Note: the PDK is modified. The flow below ran on IHP SG13G2 with a modified .lib file, in which the cells' delays, pin capacitances and power were randomly rescaled. The results are therefore not those of the original IHP SG13G2. The other PDK files (.lef, .gds, wire RC) are unchanged.

$ cat src/rtl/pipe_ctrl_pkg.sv
// pipe_ctrl_pkg: shared types and constants for the ID/EX/WB hazard controller.
//   state_t    - controller state (RUN, STALL, FLUSH, HALT)
//   FWD_*      - forwarding-mux select encodings for the ALU operands
//   sb_entry_t - scoreboard entry describing one in-flight RF writer
package pipe_ctrl_pkg;

  typedef enum logic [1:0] {
    RUN   = 2'd0,
    STALL = 2'd1,
    FLUSH = 2'd2,
    HALT  = 2'd3
  } state_t;

  localparam logic [1:0] FWD_RF = 2'b00;
  localparam logic [1:0] FWD_EX = 2'b01;
  localparam logic [1:0] FWD_WB = 2'b10;

  typedef struct packed {
    logic       valid;
    logic [4:0] rd;
    logic       is_load;
  } sb_entry_t;

endpackage

$ cat src/rtl/hazard_src_cmp.sv
// hazard_src_cmp: compares one ID source operand against the EX and WB
// scoreboard entries.
// Ports:
//   use_src  - the ID instruction actually reads this source
//   rs       - source register address
//   ex_entry - scoreboard entry of the instruction in EX
//   wb_valid - WB holds a valid RF writer
//   wb_rd    - destination register of the WB writer
//   match_ex - youngest writer (EX) produces this source
//   match_wb - WB writer produces this source
//   load_use - EX writer is a load whose data is not yet available
//   fwd      - operand select assuming forwarding is allowed
module hazard_src_cmp
  import pipe_ctrl_pkg::*;
(
  input  logic       use_src,
  input  logic [4:0] rs,
  input  sb_entry_t  ex_entry,
  input  logic       wb_valid,
  input  logic [4:0] wb_rd,
  output logic       match_ex,
  output logic       match_wb,
  output logic       load_use,
  output logic [1:0] fwd
);

  // x0 is hard-wired zero, so a writer of x0 never supplies a value.
  assign match_ex = use_src && ex_entry.valid && (ex_entry.rd != 5'd0) && (ex_entry.rd == rs);
  assign match_wb = use_src && wb_valid && (wb_rd != 5'd0) && (wb_rd == rs);
  assign load_use = match_ex && ex_entry.is_load;

  // EX is the youngest writer, so it wins over WB.
  always_comb begin
    fwd = FWD_RF;
    if (match_ex) begin
      fwd = FWD_EX;
    end else if (match_wb) begin
      fwd = FWD_WB;
    end
  end

endmodule

$ cat src/rtl/pipe_hazard_ctrl.sv
// pipe_hazard_ctrl: hazard and sequencing controller for the 3-stage
// ID/EX/WB integer pipeline. Tracks EX/WB destination registers and drives
// stall, bubble, flush, forwarding selects, a sticky halt and two saturating
// performance counters. Contains no datapath.
// Build option: define PIPE_HAZARD_FWD_EN to enable operand forwarding (only
// load-use then stalls); otherwise any EX/WB match stalls and fwd selects
// stay at RF.
// Parameters: FLUSH_CYCLES (1..3) cycles ID is flushed after a redirect,
//             CNT_W width of the saturating counters.
// Ports:
//   clk, rst_n                      - clock, async active-low reset
//   id_valid, id_rs1/2, id_use_rs1/2,
//   id_rd, id_wr_en, id_is_load     - decoded instruction in ID
//   ex_redirect                     - taken branch / jump resolved in EX
//   ex_tohost_we, ex_tohost_data    - tohost CSR write in EX
//   pipe_en_id                      - PC and ID registers advance
//   bubble_ex                       - load a NOP into EX at the next edge
//   flush_id                        - kill the wrong-path ID instruction
//   fwd_sel_a/b                     - ALU operand source select
//   halt                            - sticky program-complete flag
//   stall_cnt, flush_cnt            - stalled / flushing cycle counters
module pipe_hazard_ctrl
  import pipe_ctrl_pkg::*;
#(
  parameter int FLUSH_CYCLES = 2,
  parameter int CNT_W        = 16
) (
  input  logic             clk,
  input  logic             rst_n,
  input  logic             id_valid,
  input  logic [4:0]       id_rs1,
  input  logic [4:0]       id_rs2,
  input  logic             id_use_rs1,
  input  logic             id_use_rs2,
  input  logic [4:0]       id_rd,
  input  logic             id_wr_en,
  input  logic             id_is_load,
  input  logic             ex_redirect,
  input  logic             ex_tohost_we,
  input  logic [31:0]      ex_tohost_data,
  output logic             pipe_en_id,
  output logic             bubble_ex,
  output logic             flush_id,
  output logic [1:0]       fwd_sel_a,
  output logic [1:0]       fwd_sel_b,
  output logic             halt,
  output logic [CNT_W-1:0] stall_cnt,
  output logic [CNT_W-1:0] flush_cnt
);

`ifdef PIPE_HAZARD_FWD_EN
  localparam bit FWD_EN = 1'b1;
`else
  localparam bit FWD_EN = 1'b0;
`endif

  localparam logic [1:0] FLUSH_EXTRA = 2'(FLUSH_CYCLES - 1);

  function automatic logic [CNT_W-1:0] sat_inc(input logic [CNT_W-1:0] v);
    return (&v) ? v : v + {{(CNT_W-1){1'b0}}, 1'b1};
  endfunction

  state_t     state;
  logic [1:0] flush_left;

  logic       ex_vld_p1;
  logic [4:0] ex_rd_p1;
  logic       ex_ld_p1;
  logic       wb_vld_p2;
  logic [4:0] wb_rd_p2;
  sb_entry_t  sb_ex;

  logic       m_ex_a, m_wb_a, lu_a;
  logic       m_ex_b, m_wb_b, lu_b;
  logic [1:0] fwd_a_raw, fwd_b_raw;
  logic       hazard, in_flow, take_redirect, do_stall, tohost_hit;

  assign sb_ex = '{valid: ex_vld_p1, rd: ex_rd_p1, is_load: ex_ld_p1};

  hazard_src_cmp u_cmp_a (
    .use_src  (id_use_rs1),
    .rs       (id_rs1),
    .ex_entry (sb_ex),
    .wb_valid (wb_vld_p2),
    .wb_rd    (wb_rd_p2),
    .match_ex (m_ex_a),
    .match_wb (m_wb_a),
    .load_use (lu_a),
    .fwd      (fwd_a_raw)
  );

  hazard_src_cmp u_cmp_b (
    .use_src  (id_use_rs2),
    .rs       (id_rs2),
    .ex_entry (sb_ex),
    .wb_valid (wb_vld_p2),
    .wb_rd    (wb_rd_p2),
    .match_ex (m_ex_b),
    .match_wb (m_wb_b),
    .load_use (lu_b),
    .fwd      (fwd_b_raw)
  );

  // Without forwarding the consumer must wait until the writer has left WB.
  assign hazard        = FWD_EN ? (lu_a | lu_b) : (m_ex_a | m_wb_a | m_ex_b | m_wb_b);
  assign in_flow       = (state == RUN) || (state == STALL);
  assign take_redirect = in_flow && ex_redirect;
  assign do_stall      = in_flow && !ex_redirect && hazard;
  assign tohost_hit    = ex_tohost_we && (ex_tohost_data != 32'd0);

  // Outputs are combinational so hazards act in the same cycle; reset forces
  // the pipe to hold with a bubble regardless of state.
  always_comb begin
    pipe_en_id = 1'b1;
    bubble_ex  = 1'b0;
    flush_id   = 1'b0;
    fwd_sel_a  = FWD_RF;
    fwd_sel_b  = FWD_RF;
    halt       = 1'b0;
    if (!rst_n) begin
      pipe_en_id = 1'b0;
      bubble_ex  = 1'b1;
    end else begin
      case (state)
        HALT: begin
          pipe_en_id = 1'b0;
          bubble_ex  = 1'b1;
          halt       = 1'b1;
        end
        FLUSH: begin
          bubble_ex = 1'b1;
          flush_id  = 1'b1;
        end
        default: begin
          if (take_redirect) begin
            bubble_ex = 1'b1;
            flush_id  = 1'b1;
          end else if (hazard) begin
            pipe_en_id = 1'b0;
            bubble_ex  = 1'b1;
          end else begin
            fwd_sel_a = FWD_EN ? fwd_a_raw : FWD_RF;
            fwd_sel_b = FWD_EN ? fwd_b_raw : FWD_RF;
          end
        end
      endcase
    end
  end

  // ---- ID -> EX -> WB scoreboard: valid bits and control state ----
  always_ff @(posedge clk or negedge rst_n) begin
    if (!rst_n) begin
      state      <= RUN;
      flush_left <= 2'd0;
      ex_vld_p1  <= 1'b0;
      wb_vld_p2  <= 1'b0;
      stall_cnt  <= '0;
      flush_cnt  <= '0;
    end else begin
      ex_vld_p1 <= id_valid && id_wr_en && !bubble_ex;
      wb_vld_p2 <= ex_vld_p1;
      if (do_stall) stall_cnt <= sat_inc(stall_cnt);
      if (flush_id) flush_cnt <= sat_inc(flush_cnt);
      if (tohost_hit) begin
        state <= HALT;
      end else begin
        case (state)
          HALT: state <= HALT;
          FLUSH: begin
            if (flush_left <= 2'd1) begin
              state      <= RUN;
              flush_left <= 2'd0;
            end else begin
              flush_left <= flush_left - 2'd1;
            end
          end
          default: begin
            if (ex_redirect) begin
              // The redirect cycle itself is the first flush cycle.
              state      <= (FLUSH_EXTRA != 2'd0) ? FLUSH : RUN;
              flush_left <= FLUSH_EXTRA;
            end else if (hazard) begin
              state <= STALL;
            end else begin
              state <= RUN;
            end
          end
        endcase
      end
    end
  end

  // ---- scoreboard register addresses (data, no reset needed) ----
  always_ff @(posedge clk) begin
    ex_rd_p1 <= id_rd;
    ex_ld_p1 <= id_is_load;
    wb_rd_p2 <= ex_rd_p1;
  end

endmodule

$ cat config.mk
export PLATFORM = ihp-sg13g2
export DESIGN_NAME = pipe_hazard_ctrl
export DESIGN_NICKNAME = d
export VERILOG_FILES = /design/src/rtl/pipe_ctrl_pkg.sv /design/src/rtl/hazard_src_cmp.sv /design/src/rtl/pipe_hazard_ctrl.sv
export SDC_FILE = /design/constraint.sdc
export NUM_CORES = 1
export LEC_CHECK = 0
export BUFFER_PORTS_ARGS = -buffer_cell sg13g2_buf_2
export CAP_MARGIN = 0
export CORE_MARGIN = 17
export CORE_UTILIZATION = 45
export DETAILED_ROUTE_END_ITERATION = 7
export GPL_TIMING_DRIVEN = 0
export LIB_FILES = /design/modified/sg13g2_stdcell_typ_1p20V_25C.lib
export PLACE_DENSITY = 0.76
export SLEW_MARGIN = 20
export SYNTH_ARGS = -nofsm -noshare
export SYNTH_HDL_FRONTEND = slang
export SYNTH_SLANG_ARGS = --single-unit
$ cat constraint.sdc
create_clock -name clk -period 2.4 [get_ports clk]
set_clock_uncertainty 0.05 [all_clocks]
set_input_delay 0.12 -clock clk [delete_from_list [all_inputs] [get_ports clk]]
set_output_delay 0.12 -clock clk [all_outputs]
set_load 0.05 [all_outputs]
$ cat ihp-sg13g2_excerpts/config.mk
# From ihp-sg13g2/config.mk (excerpt)
# A value set with ?= is a default, which the design's own settings replace.
export DONT_USE_CELLS += \
sg13g2_lgcp_1 \
sg13g2_sighold \
sg13g2_slgcp_1 \
sg13g2_dfrbp_2
export MIN_ROUTING_LAYER    ?= Metal2
export MAX_ROUTING_LAYER    ?= Metal5
$ cat ihp-sg13g2_excerpts/tech.lef
# From ihp-sg13g2/lef/sg13g2_tech.lef (excerpt)
LAYER Metal1
  TYPE ROUTING ;
  DIRECTION HORIZONTAL ;
  PITCH 0.42 ;
  WIDTH 0.16 ;
END Metal1
LAYER Metal2
  TYPE ROUTING ;
  DIRECTION VERTICAL ;
  PITCH 0.48 ;
  WIDTH 0.20 ;
END Metal2
LAYER Metal3
  TYPE ROUTING ;
  DIRECTION HORIZONTAL ;
  PITCH 0.42 ;
  WIDTH 0.20 ;
END Metal3
LAYER Metal4
  TYPE ROUTING ;
  DIRECTION VERTICAL ;
  PITCH 0.48 ;
  WIDTH 0.20 ;
END Metal4
LAYER Metal5
  TYPE ROUTING ;
  DIRECTION HORIZONTAL ;
  PITCH 0.42 ;
  WIDTH 0.20 ;
END Metal5
# From ihp-sg13g2/lef/sg13g2_stdcell.lef (excerpt)
SITE CoreSite
  CLASS CORE ;
  SIZE 0.48 BY 3.78 ;
END CoreSite
$ cat ihp-sg13g2_excerpts/setRC.tcl
# From ihp-sg13g2/setRC.tcl (excerpt)
# kohm/um and pF/um, for estimates until the routed wires are extracted.
set_layer_rc -layer Metal2 -resistance 2.53519E-03 -capacitance 1.69121E-04
set_layer_rc -layer Metal3 -resistance 1.54329E-03 -capacitance 1.82832E-04
set_layer_rc -layer Metal4 -resistance 6.31424E-04 -capacitance 1.66454E-04
set_layer_rc -layer Metal5 -resistance 6.84051E-04 -capacitance 8.57431E-05
set_wire_rc -signal -resistance 2.07259E-03 -capacitance 1.73072E-04
set_wire_rc -clock -resistance 2.48603E-03 -capacitance 1.44812E-04
$ cat ihp-sg13g2_excerpts/modified/cells.lib
/* Modified .lib (not the original IHP SG13G2 values) */
/* Excerpt of the modified library that the flow read. It holds, for a selection of cell families,
   the type with the most total area after synthesis of run 1. Some cells of the worst setup path
   after synthesis of run 1 are included. Some of that path's arcs have their delay table, with only
   the index points near the path's slews and loads. Of an arc's conditions, only those that set its
   delay on the path are kept. The other tables are samples, cut to their first index points. Other
   cells, attributes and tables are omitted. */
/* /design/modified/sg13g2_stdcell_typ_1p20V_25C.lib (modified) */
library (sg13g2_stdcell_typ_1p20V_25C) {
  delay_model : table_lookup;
  capacitive_load_unit (1,pf);
  leakage_power_unit : "1pW";
  time_unit : "1ns";
  voltage_unit : "1V";
  nom_voltage : 1.2;
  power_lut_template (POWER_7x7ds1) {
    variable_1 : input_transition_time;
    variable_2 : total_output_net_capacitance;
  }
  lu_table_template (TIMING_DELAY_7x7ds1) {
    variable_1 : input_net_transition;
    variable_2 : total_output_net_capacitance;
  }
  power_lut_template (passive_POWER_7x1ds1) {
    variable_1 : input_transition_time;
  }
  cell (sg13g2_a22oi_1) {
    area : 10.8486;
    cell_leakage_power : 159.695;
    pin (Y) {
      direction : "output";
      function : "!((A1*A2)+(B1*B2))";
      timing () {
        related_pin : "A1";
        timing_sense : negative_unate;
        timing_type : combinational;
        cell_rise (TIMING_DELAY_7x7ds1) {
          index_1 ("0.0186, 0.0966");
          index_2 ("0.001, 0.0234");
          values ( \
            "0.0470455, 0.161429", \
            "0.0713644, 0.190405" \
          );
        }
      }
    }
    pin (A1) {
      direction : "input";
      capacitance : 0.00242082;
    }
    pin (A2) {
      direction : "input";
      capacitance : 0.00241464;
    }
    pin (B1) {
      direction : "input";
      capacitance : 0.00236954;
    }
    pin (B2) {
      direction : "input";
      capacitance : 0.002352;
    }
  }
  cell (sg13g2_and2_1) {
    area : 9.072;
    cell_leakage_power : 170.636;
    pin (X) {
      direction : "output";
      function : "(A*B)";
    }
    pin (A) {
      direction : "input";
      capacitance : 0.00203405;
    }
    pin (B) {
      direction : "input";
      capacitance : 0.0020289;
    }
  }
  cell (sg13g2_and3_2) {
    area : 12.7008;
    pin (X) {
      direction : "output";
      function : "(A*B*C)";
      timing () {
        related_pin : "C";
        timing_sense : positive_unate;
        timing_type : combinational;
        cell_rise (TIMING_DELAY_7x7ds1) {
          index_1 ("0.0186, 0.0966");
          index_2 ("0.001, 0.0468");
          values ( \
            "0.151263, 0.258844", \
            "0.18759, 0.295506" \
          );
        }
      }
    }
    pin (A) {
      direction : "input";
      capacitance : 0.00204357;
    }
    pin (B) {
      direction : "input";
      capacitance : 0.00201917;
    }
    pin (C) {
      direction : "input";
      capacitance : 0.00202227;
    }
  }
  cell (sg13g2_buf_1) {
    area : 7.2576;
    cell_leakage_power : 164.372;
    pin (X) {
      direction : "output";
      function : "A";
      timing () {
        related_pin : "A";
        timing_sense : positive_unate;
        timing_type : combinational;
        cell_rise (TIMING_DELAY_7x7ds1) {
          index_1 ("0.0186, 0.0966, 0.174");
          index_2 ("0.001, 0.0234");
          values ( \
            "0.0770364, 0.178738", \
            "0.12861, 0.231303", \
            "0.160871, 0.264707" \
          );
        }
      }
    }
    pin (A) {
      direction : "input";
      capacitance : 0.00239919;
    }
  }
  cell (sg13g2_dfrbpq_1) {
    area : 48.9888;
    cell_leakage_power : 597.304;
    pin (Q) {
      direction : "output";
      function : "IQ";
      timing () {
        related_pin : "CLK";
        timing_sense : non_unate;
        timing_type : rising_edge;
        cell_rise (TIMING_DELAY_7x7ds1) {
          index_1 ("0.0186, 0.0966");
          index_2 ("0.039, 0.0648, 0.108");
          values ( \
            "0.423795, 0.538787, 0.730054", \
            "0.485014, 0.599434, 0.790827" \
          );
        }
      }
    }
    pin (CLK) {
      direction : "input";
      capacitance : 0.00254811;
      internal_power () {
        rise_power (passive_POWER_7x1ds1) {
          index_1 ("0.0186, 0.0966");
          values ( \
            "0.00839557, 0.00810198" \
          );
        }
      }
    }
    pin (D) {
      direction : "input";
      capacitance : 0.00130605;
    }
    pin (RESET_B) {
      direction : "input";
      capacitance : 0.00467973;
    }
    ff (IQ,IQN) {
      clear : "RESET_B'";
      clocked_on : "CLK";
      next_state : "D";
    }
  }
  cell (sg13g2_inv_1) {
    area : 5.4432;
    cell_leakage_power : 99.5451;
    pin (Y) {
      direction : "output";
      function : "!(A)";
      timing () {
        related_pin : "A";
        timing_sense : negative_unate;
        timing_type : combinational;
        cell_rise (TIMING_DELAY_7x7ds1) {
          index_1 ("0.0186, 0.0966, 0.174");
          index_2 ("0.001, 0.0234");
          values ( \
            "0.0213873, 0.0882928", \
            "0.0414267, 0.132474", \
            "0.0514377, 0.167471" \
          );
        }
      }
    }
    pin (A) {
      direction : "input";
      capacitance : 0.00240866;
    }
  }
  cell (sg13g2_mux2_1) {
    area : 18.144;
    cell_leakage_power : 209.388;
    pin (X) {
      direction : "output";
      function : "(!S*A0)+(S*A1)";
      timing () {
        related_pin : "A0";
        timing_sense : positive_unate;
        timing_type : combinational;
        cell_rise (TIMING_DELAY_7x7ds1) {
          index_1 ("0.0186, 0.0966");
          index_2 ("0.001, 0.0234");
          values ( \
            "0.0832059, 0.157582", \
            "0.120608, 0.195335" \
          );
        }
      }
    }
    pin (A0) {
      direction : "input";
      capacitance : 0.0020298;
    }
    pin (A1) {
      direction : "input";
      capacitance : 0.00210577;
    }
    pin (S) {
      direction : "input";
      capacitance : 0.00368673;
    }
  }
  cell (sg13g2_nand3_1) {
    area : 9.072;
    cell_leakage_power : 161.292;
    pin (Y) {
      direction : "output";
      function : "!(A*B*C)";
      internal_power () {
        related_pin : "C";
        rise_power (POWER_7x7ds1) {
          index_1 ("0.0186, 0.0966, 0.174");
          index_2 ("0.001, 0.0234, 0.039");
          values ( \
            "0.0024215, 0.00243378, 0.00239299", \
            "0.00220291, 0.00232392, 0.00231795", \
            "0.00226457, 0.00226585, 0.00229858" \
          );
        }
      }
    }
    pin (A) {
      direction : "input";
      capacitance : 0.00259179;
    }
    pin (B) {
      direction : "input";
      capacitance : 0.00270854;
    }
    pin (C) {
      direction : "input";
      capacitance : 0.00268125;
    }
  }
  cell (sg13g2_nand4_1) {
    area : 10.8864;
    pin (Y) {
      direction : "output";
      function : "!(A*B*C*D)";
      timing () {
        related_pin : "D";
        timing_sense : negative_unate;
        timing_type : combinational;
        cell_fall (TIMING_DELAY_7x7ds1) {
          index_1 ("0.0186, 0.0966");
          index_2 ("0.001, 0.0234, 0.039");
          values ( \
            "0.0730015, 0.229583, 0.337426", \
            "0.0957387, 0.255187, 0.363348" \
          );
        }
      }
    }
    pin (A) {
      direction : "input";
      capacitance : 0.00258393;
    }
    pin (B) {
      direction : "input";
      capacitance : 0.00270931;
    }
    pin (C) {
      direction : "input";
      capacitance : 0.00272616;
    }
    pin (D) {
      direction : "input";
      capacitance : 0.00269941;
    }
  }
  cell (sg13g2_nor2b_2) {
    area : 12.7008;
    pin (Y) {
      direction : "output";
      function : "!(A+!B_N)";
      timing () {
        related_pin : "B_N";
        timing_sense : positive_unate;
        timing_type : combinational;
        cell_rise (TIMING_DELAY_7x7ds1) {
          index_1 ("0.0186, 0.0966");
          index_2 ("0.001, 0.0468");
          values ( \
            "0.0942688, 0.256778", \
            "0.139901, 0.302552" \
          );
        }
      }
    }
    pin (A) {
      direction : "input";
      capacitance : 0.00510449;
    }
    pin (B_N) {
      direction : "input";
      capacitance : 0.00241242;
    }
  }
  cell (sg13g2_nor4_1) {
    area : 10.8864;
    cell_leakage_power : 145.652;
    pin (Y) {
      direction : "output";
      function : "!(A+B+C+D)";
    }
    pin (A) {
      direction : "input";
      capacitance : 0.00268807;
    }
    pin (B) {
      direction : "input";
      capacitance : 0.0027027;
    }
    pin (C) {
      direction : "input";
      capacitance : 0.0026751;
    }
    pin (D) {
      direction : "input";
      capacitance : 0.00254933;
    }
  }
  cell (sg13g2_o21ai_1) {
    area : 9.072;
    cell_leakage_power : 148.169;
    pin (Y) {
      direction : "output";
      function : "!((A1+A2)*B1)";
      timing () {
        related_pin : "A1";
        timing_sense : negative_unate;
        timing_type : combinational;
        cell_rise (TIMING_DELAY_7x7ds1) {
          index_1 ("0.0186, 0.0966");
          index_2 ("0.001, 0.0234, 0.039");
          values ( \
            "0.0775361, 0.259407, 0.383941", \
            "0.110604, 0.296997, 0.42186" \
          );
        }
      }
    }
    pin (A1) {
      direction : "input";
      capacitance : 0.00323669;
    }
    pin (A2) {
      direction : "input";
      capacitance : 0.00320698;
    }
    pin (B1) {
      direction : "input";
      capacitance : 0.00308124;
    }
  }
  cell (sg13g2_or4_1) {
    area : 14.5152;
    cell_leakage_power : 203.539;
    pin (X) {
      direction : "output";
      function : "(A+B+C+D)";
      timing () {
        related_pin : "A";
        timing_sense : positive_unate;
        timing_type : combinational;
        cell_rise (TIMING_DELAY_7x7ds1) {
          index_1 ("0.0186, 0.0966");
          index_2 ("0.001, 0.0234");
          values ( \
            "0.110782, 0.224993", \
            "0.181433, 0.295394" \
          );
        }
      }
    }
    pin (A) {
      direction : "input";
      capacitance : 0.00251021;
    }
    pin (B) {
      direction : "input";
      capacitance : 0.00242224;
    }
    pin (C) {
      direction : "input";
      capacitance : 0.00239046;
    }
    pin (D) {
      direction : "input";
      capacitance : 0.00231082;
    }
  }
  cell (sg13g2_tiehi) {
    area : 7.2576;
    cell_leakage_power : 90.0025;
    pin (L_HI) {
      direction : "output";
      function : "1";
    }
  }
  cell (sg13g2_xnor2_1) {
    area : 14.5152;
    cell_leakage_power : 202.558;
    pin (Y) {
      direction : "output";
      function : "!(A^B)";
      timing () {
        related_pin : "B";
        timing_sense : positive_unate;
        timing_type : combinational;
        when : "A";
        cell_fall (TIMING_DELAY_7x7ds1) {
          index_1 ("0.0966, 0.174");
          index_2 ("0.001, 0.0234");
          values ( \
            "0.142422, 0.270741", \
            "0.170905, 0.300808" \
          );
        }
      }
      internal_power () {
        related_pin : "B";
        rise_power (POWER_7x7ds1) {
          index_1 ("0.0186, 0.0966, 0.174");
          index_2 ("0.001, 0.0234, 0.039");
          values ( \
            "0.0103411, 0.0102981, 0.0100635", \
            "0.00990271, 0.0101077, 0.0100579", \
            "0.00990996, 0.0101258, 0.0100543" \
          );
        }
      }
    }
    pin (A) {
      direction : "input";
      capacitance : 0.00449743;
    }
    pin (B) {
      direction : "input";
      capacitance : 0.00407065;
    }
  }
}
The following results are with the modified .lib, not the original.
# After elaboration in Yosys (flattened, before gate mapping)
# Cells that the tools add are included.
# totals
regBits	48
latchBits	0
ramBits	0
mem_bits_ro	0
input_bits	56
out_inout_bits	40
wordCells	80
memories	0
# classes
add_sub_neg	3
multipliers	0
div	0
magnitude_cmp	1
eq_ne	8
n_shift	0
n_mux	21
n_bitwise	7
n_reduce_logical	32
# op_table
operator	n
$add A16 B1 Y16 const B	2
$reduce_and A16 Y1	2
$reduce_bool A32 Y1	1
$eq A5 B5 Y1	4
$logic_and A1 B1 Y1	18
$mux W1	12
$mux W2	5
$reduce_bool A5 Y1	2
$pmux W2 S2	2
$eq A2 B2 Y1 const B	2
$not A1 Y1	4
$pmux W1 S2	2
$reduce_and A2 Y1	2
$ne A3 B3 Y1 const B	1
$or A1 B1 Y1	3
$reduce_and A3 Y1	1
$eq A2 B1 Y1 const B	1
$le A2 B1 Y1 const B	1
$logic_not A1 Y1	2
$logic_not A2 Y1	1
$reduce_bool A2 Y1	1
$reduce_or A2 Y1	1
$sub A2 B1 Y2 const B	1
$logic_or A1 B1 Y1	1

# Longest topological paths before layout
# Gate-level depths: netlist of run 1.
# logic_depth
depth_word	12
mapped_depth	8
depth_no_buf	7

# By module
# Synthesis of run 1 repeated with hierarchy kept, for this count alone.
# unflattened
hier_cells	242
hier_area_um2	4443.5
# modules_own_cells
module	instances	cells_each	area_each_um2	seq_area_each_um2
pipe_hazard_ctrl	1	192	3862.9	2400.5
hazard_src_cmp	2	25	290.3	0.0

# Least setup slack after synthesis of run 1
# OpenSTA, ideal clock, no wires.
# synth_timing
kind	reg-to-reg
startpoint	register stall_cnt[0]
endpoint	register stall_cnt[12]
setup_time_ps	230
arrival_ps	1759
required_ps	2120
slack_ps	361
stages_incl_launch_ff	8
n_path_buf	0
synth_period_minus_slack_ps	2039
cell_sequence	dfrbpq_1 and4_1 and3_1 and2_1 and3_2 nor2b_2 nand4_1 xnor2_1
# synth_between
elab_chain_len	3
word_cells_on_any_way	4
cone_classes	add/sub (1); bitwise (1); reduce/logical (2)
# synth_rtl
element	line	text
start, declared	pipe_hazard_ctrl.sv:47	output logic [CNT_W-1:0] stall_cnt,
start signal, assigned	pipe_hazard_ctrl.sv:162	if (do_stall) stall_cnt <= sat_inc(stall_cnt);
branches (longest 3 deep; another with $add A16 B1 Y16)	--	
# Parallel ways; which one is timed is not known.
# A chain may end at the register's enable or synchronous reset.

# Worst setup path after layout of run 1
# layout_timing
startpoint	register ex_rd_p1[4]
endpoint	register stall_cnt[14]
# layout_between
elab_chain_len	8
word_cells_on_any_way	12
cone_classes	eq/ne (2); bitwise (3); reduce/logical (7)
# layout_rtl
element	line	text
start, declared	pipe_hazard_ctrl.sv:67	logic [4:0] ex_rd_p1;
start signal, assigned	pipe_hazard_ctrl.sv:195	ex_rd_p1 <= id_rd;
$reduce_bool A5 Y1	hazard_src_cmp.sv:28	assign match_ex = use_src && ex_entry.valid && (ex_entry.rd != 5'd0) && (ex_entry.rd == rs);
$logic_and A1 B1 Y1 (2 in a row)	hazard_src_cmp.sv:28	
$or A1 B1 Y1	pipe_hazard_ctrl.sv:105	assign hazard = FWD_EN ? (lu_a | lu_b) : (m_ex_a | m_wb_a | m_ex_b | m_wb_b);
$or A1 B1 Y1 * (2 in a row)	pipe_hazard_ctrl.sv:105	
$logic_and A1 B1 Y1 *	pipe_hazard_ctrl.sv:108	assign do_stall = in_flow && !ex_redirect && hazard;
$reduce_and A2 Y1 (no source line) *	--	
# Mark *: on every way between the ends. The rest lies on a longest branch, timed or not.

# Use of the excerpt's cells after synthesis of run 1
# synth_cell_usage
cell_type	n	area_um2
dfrbpq_1	48	2351.5
xnor2_1	26	377.4
nand3_1	18	163.3
nor4_1	12	130.6
and2_1	12	108.9
nand4_1	8	87.1
mux2_1	3	54.4
a22oi_1	4	43.4
o21ai_1	4	36.3
buf_1	4	29.0
or4_1	2	29.0
inv_1	4	21.8
and3_2	1	12.7
nor2b_2	1	12.7
tiehi	1	7.3
other types (15)	75	803.8
total	223	4269.1

# Worst setup path after synthesis of run 1, arc by arc
# OpenSTA, ideal clock, no wires.
# synth_launch
kind	reg-to-reg
launch_clock_arrival_ns	0.0000
# synth_arcs
cell_type	arc	edges	input_transition_ns	output_load_pF	arc_delay_ns	t_out_ns
dfrbpq_1	CLK to Q	rise to rise	0.0000	0.0612	0.5083	0.5083
and4_1	C to X	rise to rise	0.4074	0.0077	0.3132	0.8215
and3_1	C to X	rise to rise	0.0789	0.0069	0.1760	0.9975
and2_1	B to X	rise to rise	0.0694	0.0077	0.1351	1.1326
and3_2	C to X	rise to rise	0.0672	0.0071	0.1883	1.3209
nor2b_2	B_N to Y	rise to rise	0.0668	0.0136	0.1673	1.4882
nand4_1	D to Y	rise to fall	0.0944	0.0040	0.1168	1.6050
xnor2_1	B to Y	fall to fall	0.1217	0.0013	0.1535	1.7585
# synth_capture
arrival_ns	1.7585
required_ns	2.1199
slack_ns	0.3614

The following results are with the modified .lib, not the original.
==> results by group, run 1 <==
Timing
  – Slew Viols, Final: 0
  – Final Hold Viols: 0
  – Slew HR: between 80% and 90%
  – Setup ws final: 0.234 ns
  – Fmax achieved: approximately 460 MHz
  – Max-fanout violation count: 0
  – Worst-margin pin slew: approximately 0.34 ns
  – RSZ-0062 raised after global routing: no
  – Tcrit/Tclk final: between 90% and 100%
  – Endpoints failing setup: 0
  – Min cycle time layout: 2.17 ns

GRT
  – Global-route wire length before repair: 13400 microns
  – Overall routing resource usage: 7.01%
  – Vias in the first global route: 2066
  – Remaining Overflow, GRT: 0
  – Largest net degree at the start of global routing: 9
  – Initial antenna violation count: 0

Min path
  – Worst Hold Path Cells: 4
  – Hold Path Sink: state[1]$_DFFE_PN0P_
  – Min-Delay Path Class: in -> reg
  – HP Start: ex_redirect

Die
  – # Taps: 0
  – Die Ht: 131 microns
  – Chip width: 131 microns
  – Row count: 25
  – Core area: 9160 sq um
  – # IOs: 96
  – Starting Density: 46.6%
  – Die area: 17300 sq um

Critical path
  – CP Capture Type: flip-flop
  – CP top delay family: simple AND/OR/NAND/NOR gates
  – Crit-path max FO: 7
  – Crit path DAT: approximately 2.3 ns
  – CP Buf/Inv Count: 2
  – Worst Path Class, Setup: reg -> reg
  – Reg2Reg Depth: 9
  – CP Cell Sequence: buf_1 -> xor2_1 -> nor4_2 -> a22oi_1 -> or3_1 -> nand2_2 -> buf_1 -> and4_1 -> mux2_1
  – CP startpoint kind: flip-flop
  – Cell at the slowest stage of the critical path: dfrbpq_2
  – CP most frequent cell: buf_1
  – Worst R2R Setup Slack: around 0.23 ns
  – WP data required: 2.56 ns
  – RR Endpoint: stall_cnt[14]$_DFFE_PN0P_
  – RR Startpoint: ex_rd_p1[4]$_DFF_P_
  – CP peak stage delay: ~0.33 ns

Detailed routing
  – DRT Pass-1 Iters: 4
  – Post-DR wirelength/cell: 24.3 microns
  – Routed WL: 8650 microns
  – Via count: 1875
  – Via density: 5.27
  – Antenna viol nets, final: 0
  – Drt drc: 0
  – Initial DRC Count: 132

Power
  – Power per cell area: 217 nW/um^2
  – Peak VDD IR: 2640 uV
  – Internal Dissipation: between 1000 and 1500 uW
  – P_leak: between 0.3 and 0.4 uW
  – Clock power frac: 25.2%
  – Final Total Pwr: 1210 uW
  – Sequential Power Share: 67.2%
  – Switch Pwr: 203 uW
  – Gate power share: under 10%
  – Net Sw Frac: between 10% and 20%

Layout
  – Fin area: about 5600 sq um
  – Fill cells: 481
  – Area of the multi-input gates: 1830 sq um
  – Share of cells above drive strength 1: 32.0%
  – Final #Nets: 414
  – Sequential Area: 2360 sq um
  – Synth-to-Final Area Change: 30.7%
  – Diode count: 0

CTS
  – Reg clk slew, reported paths: around 0.070 ns
  – CTS root buf: buf_4
  – CTS tree: done
  – Later-pin clock latency in the skew report: 0.38 ns
  – CTS max path bufs: 2
  – CTS sink count: 48
  – CTS H-tree lvls: 3
  – Num CTS Buffers: 9

Synthesis
  – Distinct cells, synth: 30
  – Count leader, synth: dfrbpq_1
  – Synthesized flop and latch total: 48
  – Area leader, netlist: dfrbpq_1
  – Syn_area_per_cell: 19.1 sq um
  – Syn Inst Count: 223
  – Sequential area share after synthesis: 55.1%
  – Synthesis warning total: 1
  – Synth Flop Type: dfrbpq_1
  – Yosys top cell area share: a little under three fifths
  – Post-synthesis cell area: 4270 sq um
  – Post-synth top cells: dfrbpq_1, xnor2_1, xor2_1
  – Area contributors post-synth: dfrbpq_1, xnor2_1, xor2_1, nand3_1, nor4_1

Place
  – Post-Place Setup Slack: -0.311 ns
  – Post-DP HPWL: 6670 microns
  – Port bufs: 90
  – Placed cell areas: 5240 sq um
  – Final RePlAce weighted congestion: 0.610

Run
  – Max-cap check violation count: 0

Status
  – Outcome: completed
worst reg2reg max path, stage by stage, from the launching register on:
cell and delay [ns]:
dfrbpq_2 0.33, buf_1 0.14, xor2_1 0.17, nor4_2 0.18, a22oi_1 0.11, or3_1 0.26
nand2_2 0.07, buf_1 0.25, and4_1 0.26, mux2_1 0.17
registers in the layout, summed over array words and instances (netlist names):
signal and cells:
ex_vld_p1 1, wb_rd_p2 5, wb_vld_p2 1, state 2
stall_cnt 16, ex_rd_p1 5, flush_left 2, flush_cnt 16
worst max path at each step:
| stage | from | endpoint | slack [ns] | cells past startpoint |
|---|---|---|---|---|
| 2_1_floorplan | stall_cnt[0]$_DFFE_PN0P_ | stall_cnt[12]$_DFFE_PN0P_ | 0.36 | 7 |
| 3_3_place_gp | rst_n | flush_cnt[5]$_DFFE_PN0P_ | 0.23 | 8 |
| 3_5_place_dp | rst_n | flush_cnt[5]$_DFFE_PN0P_ | -0.31 | 12 |
| 4_1_cts | ex_rd_p1[4]$_DFF_P_ | pipe_en_id | 0.07 | 9 |
| 5_1_grt | ex_rd_p1[1]$_DFF_P_ | pipe_en_id | 0.01 | 7 |
| 6_report | ex_rd_p1[4]$_DFF_P_ | stall_cnt[14]$_DFFE_PN0P_ | 0.23 | 9 |
through the flow:
step | hold WS (ns) | utilization, % | setup TNS (ns) | std cells
final | 0.0264 | 60.9 | 0 | 356
after global routing | 0.0188 | 60.9 | 0 | 356
after CTS | 0.0118 | 60.5 | 0 | 353
after detailed placement | 0.217 | 57.2 | -1.89 | 334
after global placement | 0.218 | 56.5 | 0 | 325
after floorplan | 0.122 | - | 0 | 235
layout by cell type (no fill, tap or decap), types with 2 or more instances in the layout:
cell type / count
buf_2: 92
dfrbpq_1: 42
xnor2_1: 26
xor2_1: 19
nand3_1: 18
nand2_1: 16
buf_1: 16
and2_1: 12
nor4_1: 11
tiehi: 10
nor2_1: 9
buf_4: 9
nand4_1: 8
dlygate4sd3_1: 8
nand2b_1: 6
dfrbpq_2: 6
and4_1: 5
o21ai_1: 4
a22oi_1: 4
and3_1: 4
inv_1: 4
a21oi_1: 4
tielo: 4
or2_1: 3
mux2_1: 3
or4_1: 2
or3_1: 2
buf_8: 2
power groups by stage:
stage	Clock [uW]	Combinational (uW)	Sequential (uW)
2_1_floorplan	0	33.2	826
3_3_place_gp	0	74.4	828
3_5_place_dp	0	79.2	828
4_1_cts	315	86.8	813
5_1_grt	346	98.8	812
6_report	305	91.2	813
cell type report:
| type | count | share of cell area (%) |
|---|---|---|
| multi-input cells | 163 | 32.9 |
| clock buffers | 9 | 2.34 |
| repair buffers | 113 | 19.5 |
| flip-flops and latches | 48 | 42.3 |
| inverters | 4 | 0.390 |
| plain buffers | 5 | 0.683 |
| tie cells | 14 | 1.82 |
cell families (layout without fill, tap and decap cells):
kind of cell / Yosys count / after routing / share of synthesized area [%]
AOI/OAI and AO/OA: 13 / 13 / 3.01
xor gates and xnor gates: 45 / 45 / 15.3
buffers and inverters: 10 / 131 / 1.96
DFF: 48 / 48 / 55.1
muxes: 3 / 3 / 1.28
other: 2 / 14 / 0.340
and+or+nand+nor: 102 / 102 / 23.0
metal layers:
layer / routed length (microns) / vias to the layer above / part of all wire, % / track usage (%)
Metal3: 3870 / 16 / 45 / 11.5
Metal2: 4720 / 797 / 55 / 17.2
Metal4: 62 / 0 / 0.72 / 0
Metal5: 0 / - / 0 / 0
Metal1: - / 1062 / - / -
timing repair:
action,4_1_cts,5_1_grt
setup endpoints to repair,1,6
hold buffers,8,0
endpoints found under the hold margin,6,0
pin swaps,2,5
resized for setup,10,5
setup buffers,2,4
(Power assumes the default switching activity.)
==> inputs of run 2 (changes only) <==
- CELL_PAD_IN_SITES_DETAIL_PLACEMENT: default -> 0
- CELL_PAD_IN_SITES_GLOBAL_PLACEMENT: default -> 1
- CORE_UTILIZATION: 45 -> 40
- PLACE_DENSITY: 0.76 -> 0.84
The following results are with the modified .lib, not the original.
==> run 2 against run 1 <==
Sequential power hardly changed. Combinational power shrank 3.4%. Worst setup slack worse by 0.090 ns. Via count increased by 0.59%. Die area increased by 9.2%. Core utilization down 5.0 points. Critical path type unchanged. Largest power group unchanged.
==> results by group, run 2 (synthesis results as in run 1) <==
Status
  – Outcome: completed

Power
  – P_leak: 0.465 uW (+22%)
  – Clock power frac: 25.0% (-0.2 points)
  – Internal Dissipation: 1000 uW (about the same)
  – Switch Pwr: 197 uW (-3.1%)
  – Peak VDD IR: 2040 uV (-23%)
  – Gate power share: 7.3% (-0.2 points)
  – Sequential Power Share: 67.6% (+0.4 points)
  – Net Sw Frac: 16.4% (-0.43 points)
  – Power per cell area: 213 nW/um^2 (-1.7%)

Critical path
  – RR Startpoint: ex_rd_p1[2]$_DFF_P_
  – WP data required: 2.55 ns (about the same)
  – CP startpoint kind: flip-flop
  – RR Endpoint: stall_cnt[14]$_DFFE_PN0P_
  – Crit path DAT: 2.41 ns (+0.08 ns)
  – Crit-path max FO: 7 (unchanged)
  – Worst R2R Setup Slack: 0.14 ns (-0.09 ns)
  – CP Capture Type: flip-flop
  – Reg2Reg Depth: 10 (+1)
  – Worst Path Class, Setup: reg -> reg

CTS
  – CTS tree: done
  – Reg clk slew, reported paths: 0.07 ns (about the same)
  – Num CTS Buffers: 9 (unchanged)
  – CTS sink count: 48 (unchanged)
  – CTS H-tree lvls: 3 (unchanged)
  – Later-pin clock latency in the skew report: 0.38 ns (about the same)
  – CTS root buf: buf_4
  – CTS max path bufs: 2 (unchanged)

Layout
  – Most frequent cells in the layout: buf_2, dfrbpq_1, xnor2_1
  – Fin area: 5650 sq um (+1.2%)
  – Sequential Area: 2360 sq um (unchanged)
  – Diode count: 0 (unchanged)
  – Share of cells above drive strength 1: 30.9% (-1.1 points)
  – Largest registers: flush_cnt x16, stall_cnt x16
  – Fill cells: 561 (+17%)
  – Most common cell after layout, fill and taps aside: buf_2
  – Synth-to-Final Area Change: 32.3%
  – Area of the multi-input gates: 1820 sq um (-0.59%)
  – Final #Nets: 420 (+1.4%)

Place
  – Placed cell areas: 5230 sq um (-0.14%)
  – Port bufs: 90 (unchanged)
  – Final RePlAce weighted congestion: 0.613 (+0.57%)
  – Post-DP HPWL: 6800 microns (+1.9%)
  – Post-Place Setup Slack: -0.0236 ns (+0.288 ns)

Detailed routing
  – Metal2 wire length: 4570 microns (-3.3%)
  – Initial DRC Count: 65 (-51%)
  – WL Metal4: 61 microns (-1.6%)
  – Routed WL: 8630 microns (-0.32%)
  – Max Used Layer: Metal5
  – Antenna viol nets, final: 0 (unchanged)
  – Post-DR wirelength/cell: 23.8 microns (-2.0%)
  – Drt drc: 0 (unchanged)
  – Via density: 5.21 (-1.1%)
  – DRT Pass-1 Iters: 4 (unchanged)
  – Via count: 1886 (+0.59%)
  – Metal3 routed WL: 3990 microns (+3.2%)

Die
  – # IOs: 96 (unchanged)
  – Die Ht: 137 microns (+4.5%)
  – # Taps: 0 (unchanged)
  – Row count: 26 (+4.0%)
  – Die area: 18900 sq um (+9.2%)
  – Chip width: 137 microns (+4.5%)
  – Core area: 10100 sq um (+10%)
  – Starting Density: 42.3% (-4.3 points)

GRT
  – Vias in the first global route: 2078 (+0.58%)
  – Largest net degree at the start of global routing: 9 (unchanged)
  – Remaining Overflow, GRT: 0 (unchanged)
  – Global-route wire length before repair: 13300 microns (-1.2%)
  – Initial antenna violation count: 0 (unchanged)
  – Overall routing resource usage: 6.26% (-0.76 points)

Timing
  – Min cycle time layout: 2.26 ns (+0.0903 ns)
  – Slew HR: 86.0% (-0.37 points)
  – Worst-margin pin slew: 0.350 ns (+0.00929 ns)
  – Tcrit/Tclk final: 94.0% (+3.8 points)
  – Setup TNS: 0 ns (unchanged)
  – Slew Viols, Final: 0 (unchanged)
  – Fmax achieved: 443 MHz (-4.0%)
  – RSZ-0062 raised after global routing: yes
  – Final Hold Viols: 0 (unchanged)
  – Max-fanout violation count: 0 (unchanged)
  – Endpoints failing setup: 0 (unchanged)
  – Min Hold Slack: 0.0370 ns (+0.0107 ns)
  – Setup ws final: 0.144 ns (-0.0903 ns)

Min path
  – Min-Delay Path Class: in -> reg
  – HP Start: ex_redirect
  – Worst Hold Path Cells: 4 (unchanged)
  – Hold Path Sink: state[1]$_DFFE_PN0P_

Run
  – Max-cap check violation count: 0 (unchanged)
run 2: worst max path at each step:
stage	start	endpoint	slack, ns
2_1_floorplan	stall_cnt[0]$_DFFE_PN0P_	stall_cnt[12]$_DFFE_PN0P_	0.36
3_3_place_gp	rst_n	flush_cnt[5]$_DFFE_PN0P_	0.24
3_5_place_dp	rst_n	flush_cnt[5]$_DFFE_PN0P_	-0.02
4_1_cts	wb_rd_p2[3]$_DFF_P_	pipe_en_id	0.07
5_1_grt	ex_rd_p1[1]$_DFF_P_	pipe_en_id	-0.04
6_report	ex_rd_p1[2]$_DFF_P_	stall_cnt[14]$_DFFE_PN0P_	0.14
run 2: power groups by stage:
stage / registers, uW / clock network [uW] / logic, uW
6_report: 813 / 301 / 88.1
5_1_grt: 812 / 341 / 95.8
4_1_cts: 812 / 313 / 85.6
3_5_place_dp: 828 / 0 / 78.1
3_3_place_gp: 828 / 0 / 74.8
2_1_floorplan: 826 / 0 / 33.2
run 2: repair_timing:
action                                  4_1_cts  5_1_grt
hold buffers                                  8        0
gates cloned                                  0        0
endpoints found under the setup margin        1        1
setup buffers                                 2       10
pin swaps                                     3        5
gates resized for setup                       7        6
hold endpoints to repair                      6        0
run 2: layout make-up:
type / instances / area share, %
clock buffers: 9 / 2.31
flip-flops and latches: 48 / 41.8
multi-input cells: 163 / 32.3
repair buffers: 118 / 20.3
inverters: 4 / 0.386
tie cells: 14 / 1.80
plain buffers: 6 / 1.09
run 2: critical path, stage by stage, from the launching register on:
cell and delay [ns]:
dfrbpq_2 0.33, buf_1 0.13, xor2_1 0.14, nor4_1 0.19, a22oi_1 0.11, or3_1 0.27
nand2_2 0.06, buf_1 0.11, buf_1 0.24, and4_1 0.27, mux2_1 0.18
run 2: metrics by stage:
step	cells	total power (uW)	utilization, %
final	362	1200	55.9
after detailed placement	333	906	51.8
after global placement	325	902	51.2
after floorplan	235	859	-
after CTS	352	1210	54.8
after global routing	362	1250	55.9
run 2: per-layer routing:
metal	global-route usage, %	vias up
Metal1	-	1078
Metal2	15.2	789
Metal3	10.4	17
Metal4	0	2
Metal5	0	-
==> inputs of run 3 (changes only) <==
- CTS_CLUSTER_SIZE: default -> 6
- REMOVE_ABC_BUFFERS: default -> 1
The following results are with the modified .lib, not the original.
==> run 3 against run 2 <==
First-iteration DRC count increased by 82%. Maximum frequency increased by 2.5%. Non-clock buffer count decreased by 10. Combinational power decreased by 1%. Die area unchanged. Register-to-register slack improved by 0.24 ns. Count of clock-buffer cells in the layout unchanged. Final cell count decreased by 2.8%. Wire length about the same. Critical path type is now reg -> out. Largest cell class unchanged.
==> results by group, run 3 (synthesis results as in run 1) <==
Die
  – Die Ht: 137 microns (unchanged)
  – # IOs: 96 (unchanged)
  – Starting Density: 42.3% (unchanged)
  – Core area: 10100 sq um (unchanged)
  – Chip width: 137 microns (unchanged)
  – Die area: 18900 sq um (unchanged)
  – Row count: 26 (unchanged)
  – # Taps: 0 (unchanged)

Critical path
  – Crit path DAT: 2.03 ns (-0.38 ns)
  – CP startpoint kind: flip-flop
  – Worst Path Class, Setup: reg -> out
  – CP most frequent cell: buf_8
  – CP Cell Sequence: or4_1 -> o21ai_1 -> or3_1 -> nand2_2 -> buf_8 -> buf_8 -> nor2_2 -> buf_8
  – Cell at the slowest stage of the critical path: or4_1
  – CP Capture Type: output pin
  – Worst R2R Setup Slack: 0.38 ns (+0.24 ns)
  – Crit-path max FO: 8 (+1)
  – CP peak stage delay: 0.35 ns (+0.02 ns)
  – WP data required: 2.23 ns (-0.32 ns)

Place
  – Post-DP HPWL: 6910 microns (+1.7%)
  – Port bufs: 90 (unchanged)
  – Final RePlAce weighted congestion: 0.602 (-1.8%)

CTS
  – CTS H-tree lvls: 3 (unchanged)
  – CTS root buf: buf_4
  – CTS tree: done
  – Later-pin clock latency in the skew report: 0.37 ns (about the same)
  – Reg clk slew, reported paths: 0.06 ns (about the same)
  – Num CTS Buffers: 9 (unchanged)
  – CTS max path bufs: 2 (unchanged)
  – CTS sink count: 48 (unchanged)

Run
  – Max-cap check violation count: 0 (unchanged)

GRT
  – Vias in the first global route: 2086 (+0.38%)
  – Initial antenna violation count: 0 (unchanged)
  – Remaining Overflow, GRT: 0 (unchanged)
  – Global-route wire length before repair: 13800 microns (+4.0%)
  – Overall routing resource usage: 6.53% (+0.27 points)
  – Largest net degree at the start of global routing: 9 (unchanged)

Detailed routing
  – Metal3 routed WL: 3810 microns (-4.7%)
  – Via count: 1904 (+0.95%)
  – Post-DR wirelength/cell: 24.5 microns (+2.9%)
  – Metal2 wire length: 4790 microns (+4.9%)
  – Max Used Layer: Metal4
  – DRT Pass-1 Iters: 4 (unchanged)
  – Initial DRC Count: 118 (+82%)
  – Via density: 5.41 (+3.8%)
  – Routed WL: 8630 microns (about the same)
  – Drt drc: 0 (unchanged)
  – WL Metal4: 33 microns (-46%)
  – Antenna viol nets, final: 0 (unchanged)

Layout
  – Most frequent cells in the layout: buf_2, dfrbpq_1, xnor2_1
  – Final #Nets: 410 (-2.4%)
  – Synth-to-Final Area Change: 29.9%
  – Fin util: 54.9% (-1.0 points)
  – Share of cells above drive strength 1: 32.1% (+1.2 points)
  – Most common cell after layout, fill and taps aside: buf_2
  – Largest registers: flush_cnt x16, stall_cnt x16
  – Diode count: 0 (unchanged)

Timing
  – Endpoints failing setup: 0 (unchanged)
  – Max-fanout violation count: 0 (unchanged)
  – Slew Viols, Final: 0 (unchanged)
  – Min cycle time layout: 2.20 ns (-0.0548 ns)
  – Worst-margin pin slew: 0.402 ns (+0.0516 ns)
  – Slew HR: 84.0% (-2.1 points)
  – Min Hold Slack: 0.0453 ns (+0.00825 ns)
  – Final Hold Viols: 0 (unchanged)
  – Tcrit/Tclk final: 91.7% (-2.3 points)
  – RSZ-0062 raised after global routing: no
  – Fmax achieved: 454 MHz (+2.5%)

Power
  – P_leak: 0.470 uW (+1.1%)
  – Power per cell area: 216 nW/um^2 (+1.6%)
  – Peak VDD IR: 7450 uV (+270%)

Status
  – Outcome: completed

Min path
  – Min-Delay Path Class: in -> reg
[run 3: changes by cell type in the layout (fill, tap and decap cells not counted)]
| cell | previous run | this run |
|---|---|---|
| buf_2 | 90 | 89 |
| dfrbpq_2 | 6 | 8 |
| buf_16 | 1 | 0 |
| dfrbpq_1 | 42 | 40 |
| dlygate4sd3_1 | 8 | 7 |
| buf_1 | 23 | 15 |
| buf_8 | 2 | 3 |
[run 3: layout make-up]
cell class	count	area, sq um
sequential	48	2370
inverter	4	21.8
timing repair buffer	114	1100
multi-input combinational	163	1820
clock buffer	9	131
tie	14	102
fill	575	4550
[run 3: critical path: cells and delay by family, from the launching register on]
family	cells	cell delay, ns
simple gates	4	0.74
compound gates	1	0.15
flops	1	0.34
buf+inv	3	0.45
[run 3: per-stage QoR]
step	TNS, ns	cells	cell area [sq um]	total power (uW)	setup slack, ns
final	0	352	5540	1200	0.199
after global placement	0	319	5110	902	0.267
after CTS	0	345	5470	1210	0.0184
after global routing	0	352	5540	1250	0.00636
after floorplan	0	229	4290	858	0.361
after detailed placement	-0.0233	328	5180	906	-0.0233
[run 3: metal layers]
layer	track usage, %	up-vias
Metal1	-	1056
Metal2	17.0	835
Metal3	9.97	13
Metal4	0	0
Metal5	0	-
[run 3: timing repair]
item | CTS | global route
hold buffers | 7 | 0
pin swaps | 2 | 3
hold endpoints to repair | 6 | 0
gates resized for setup | 8 | 8
setup buffers | 1 | 7
setup endpoints to repair | 2 | 1
[run 3: worst paths after layout]
path / start / to / cells after the start
worst max-delay path: wb_rd_p2[4]$_DFF_P_ / pipe_en_id / 8
worst min-delay path: ex_redirect / ex_vld_p1$_DFF_PN0_ / 4
worst max register to register: ex_rd_p1[4]$_DFF_P_ / stall_cnt[14]$_DFFE_PN0P_ / 9
worst min register to register: ex_vld_p1$_DFF_PN0_ / wb_vld_p2$_DFF_PN0_ / 0
max in group asynchronous: rst_n / state[0]$_DFFE_PN0P_ / 3
min in group asynchronous: rst_n / stall_cnt[6]$_DFFE_PN0P_ / 2
[run 3: power breakdown]
part	switching (uW)	internal, uW
clock network	152	145
logic	36.2	50.4
registers	5.91	809
total	195	1000
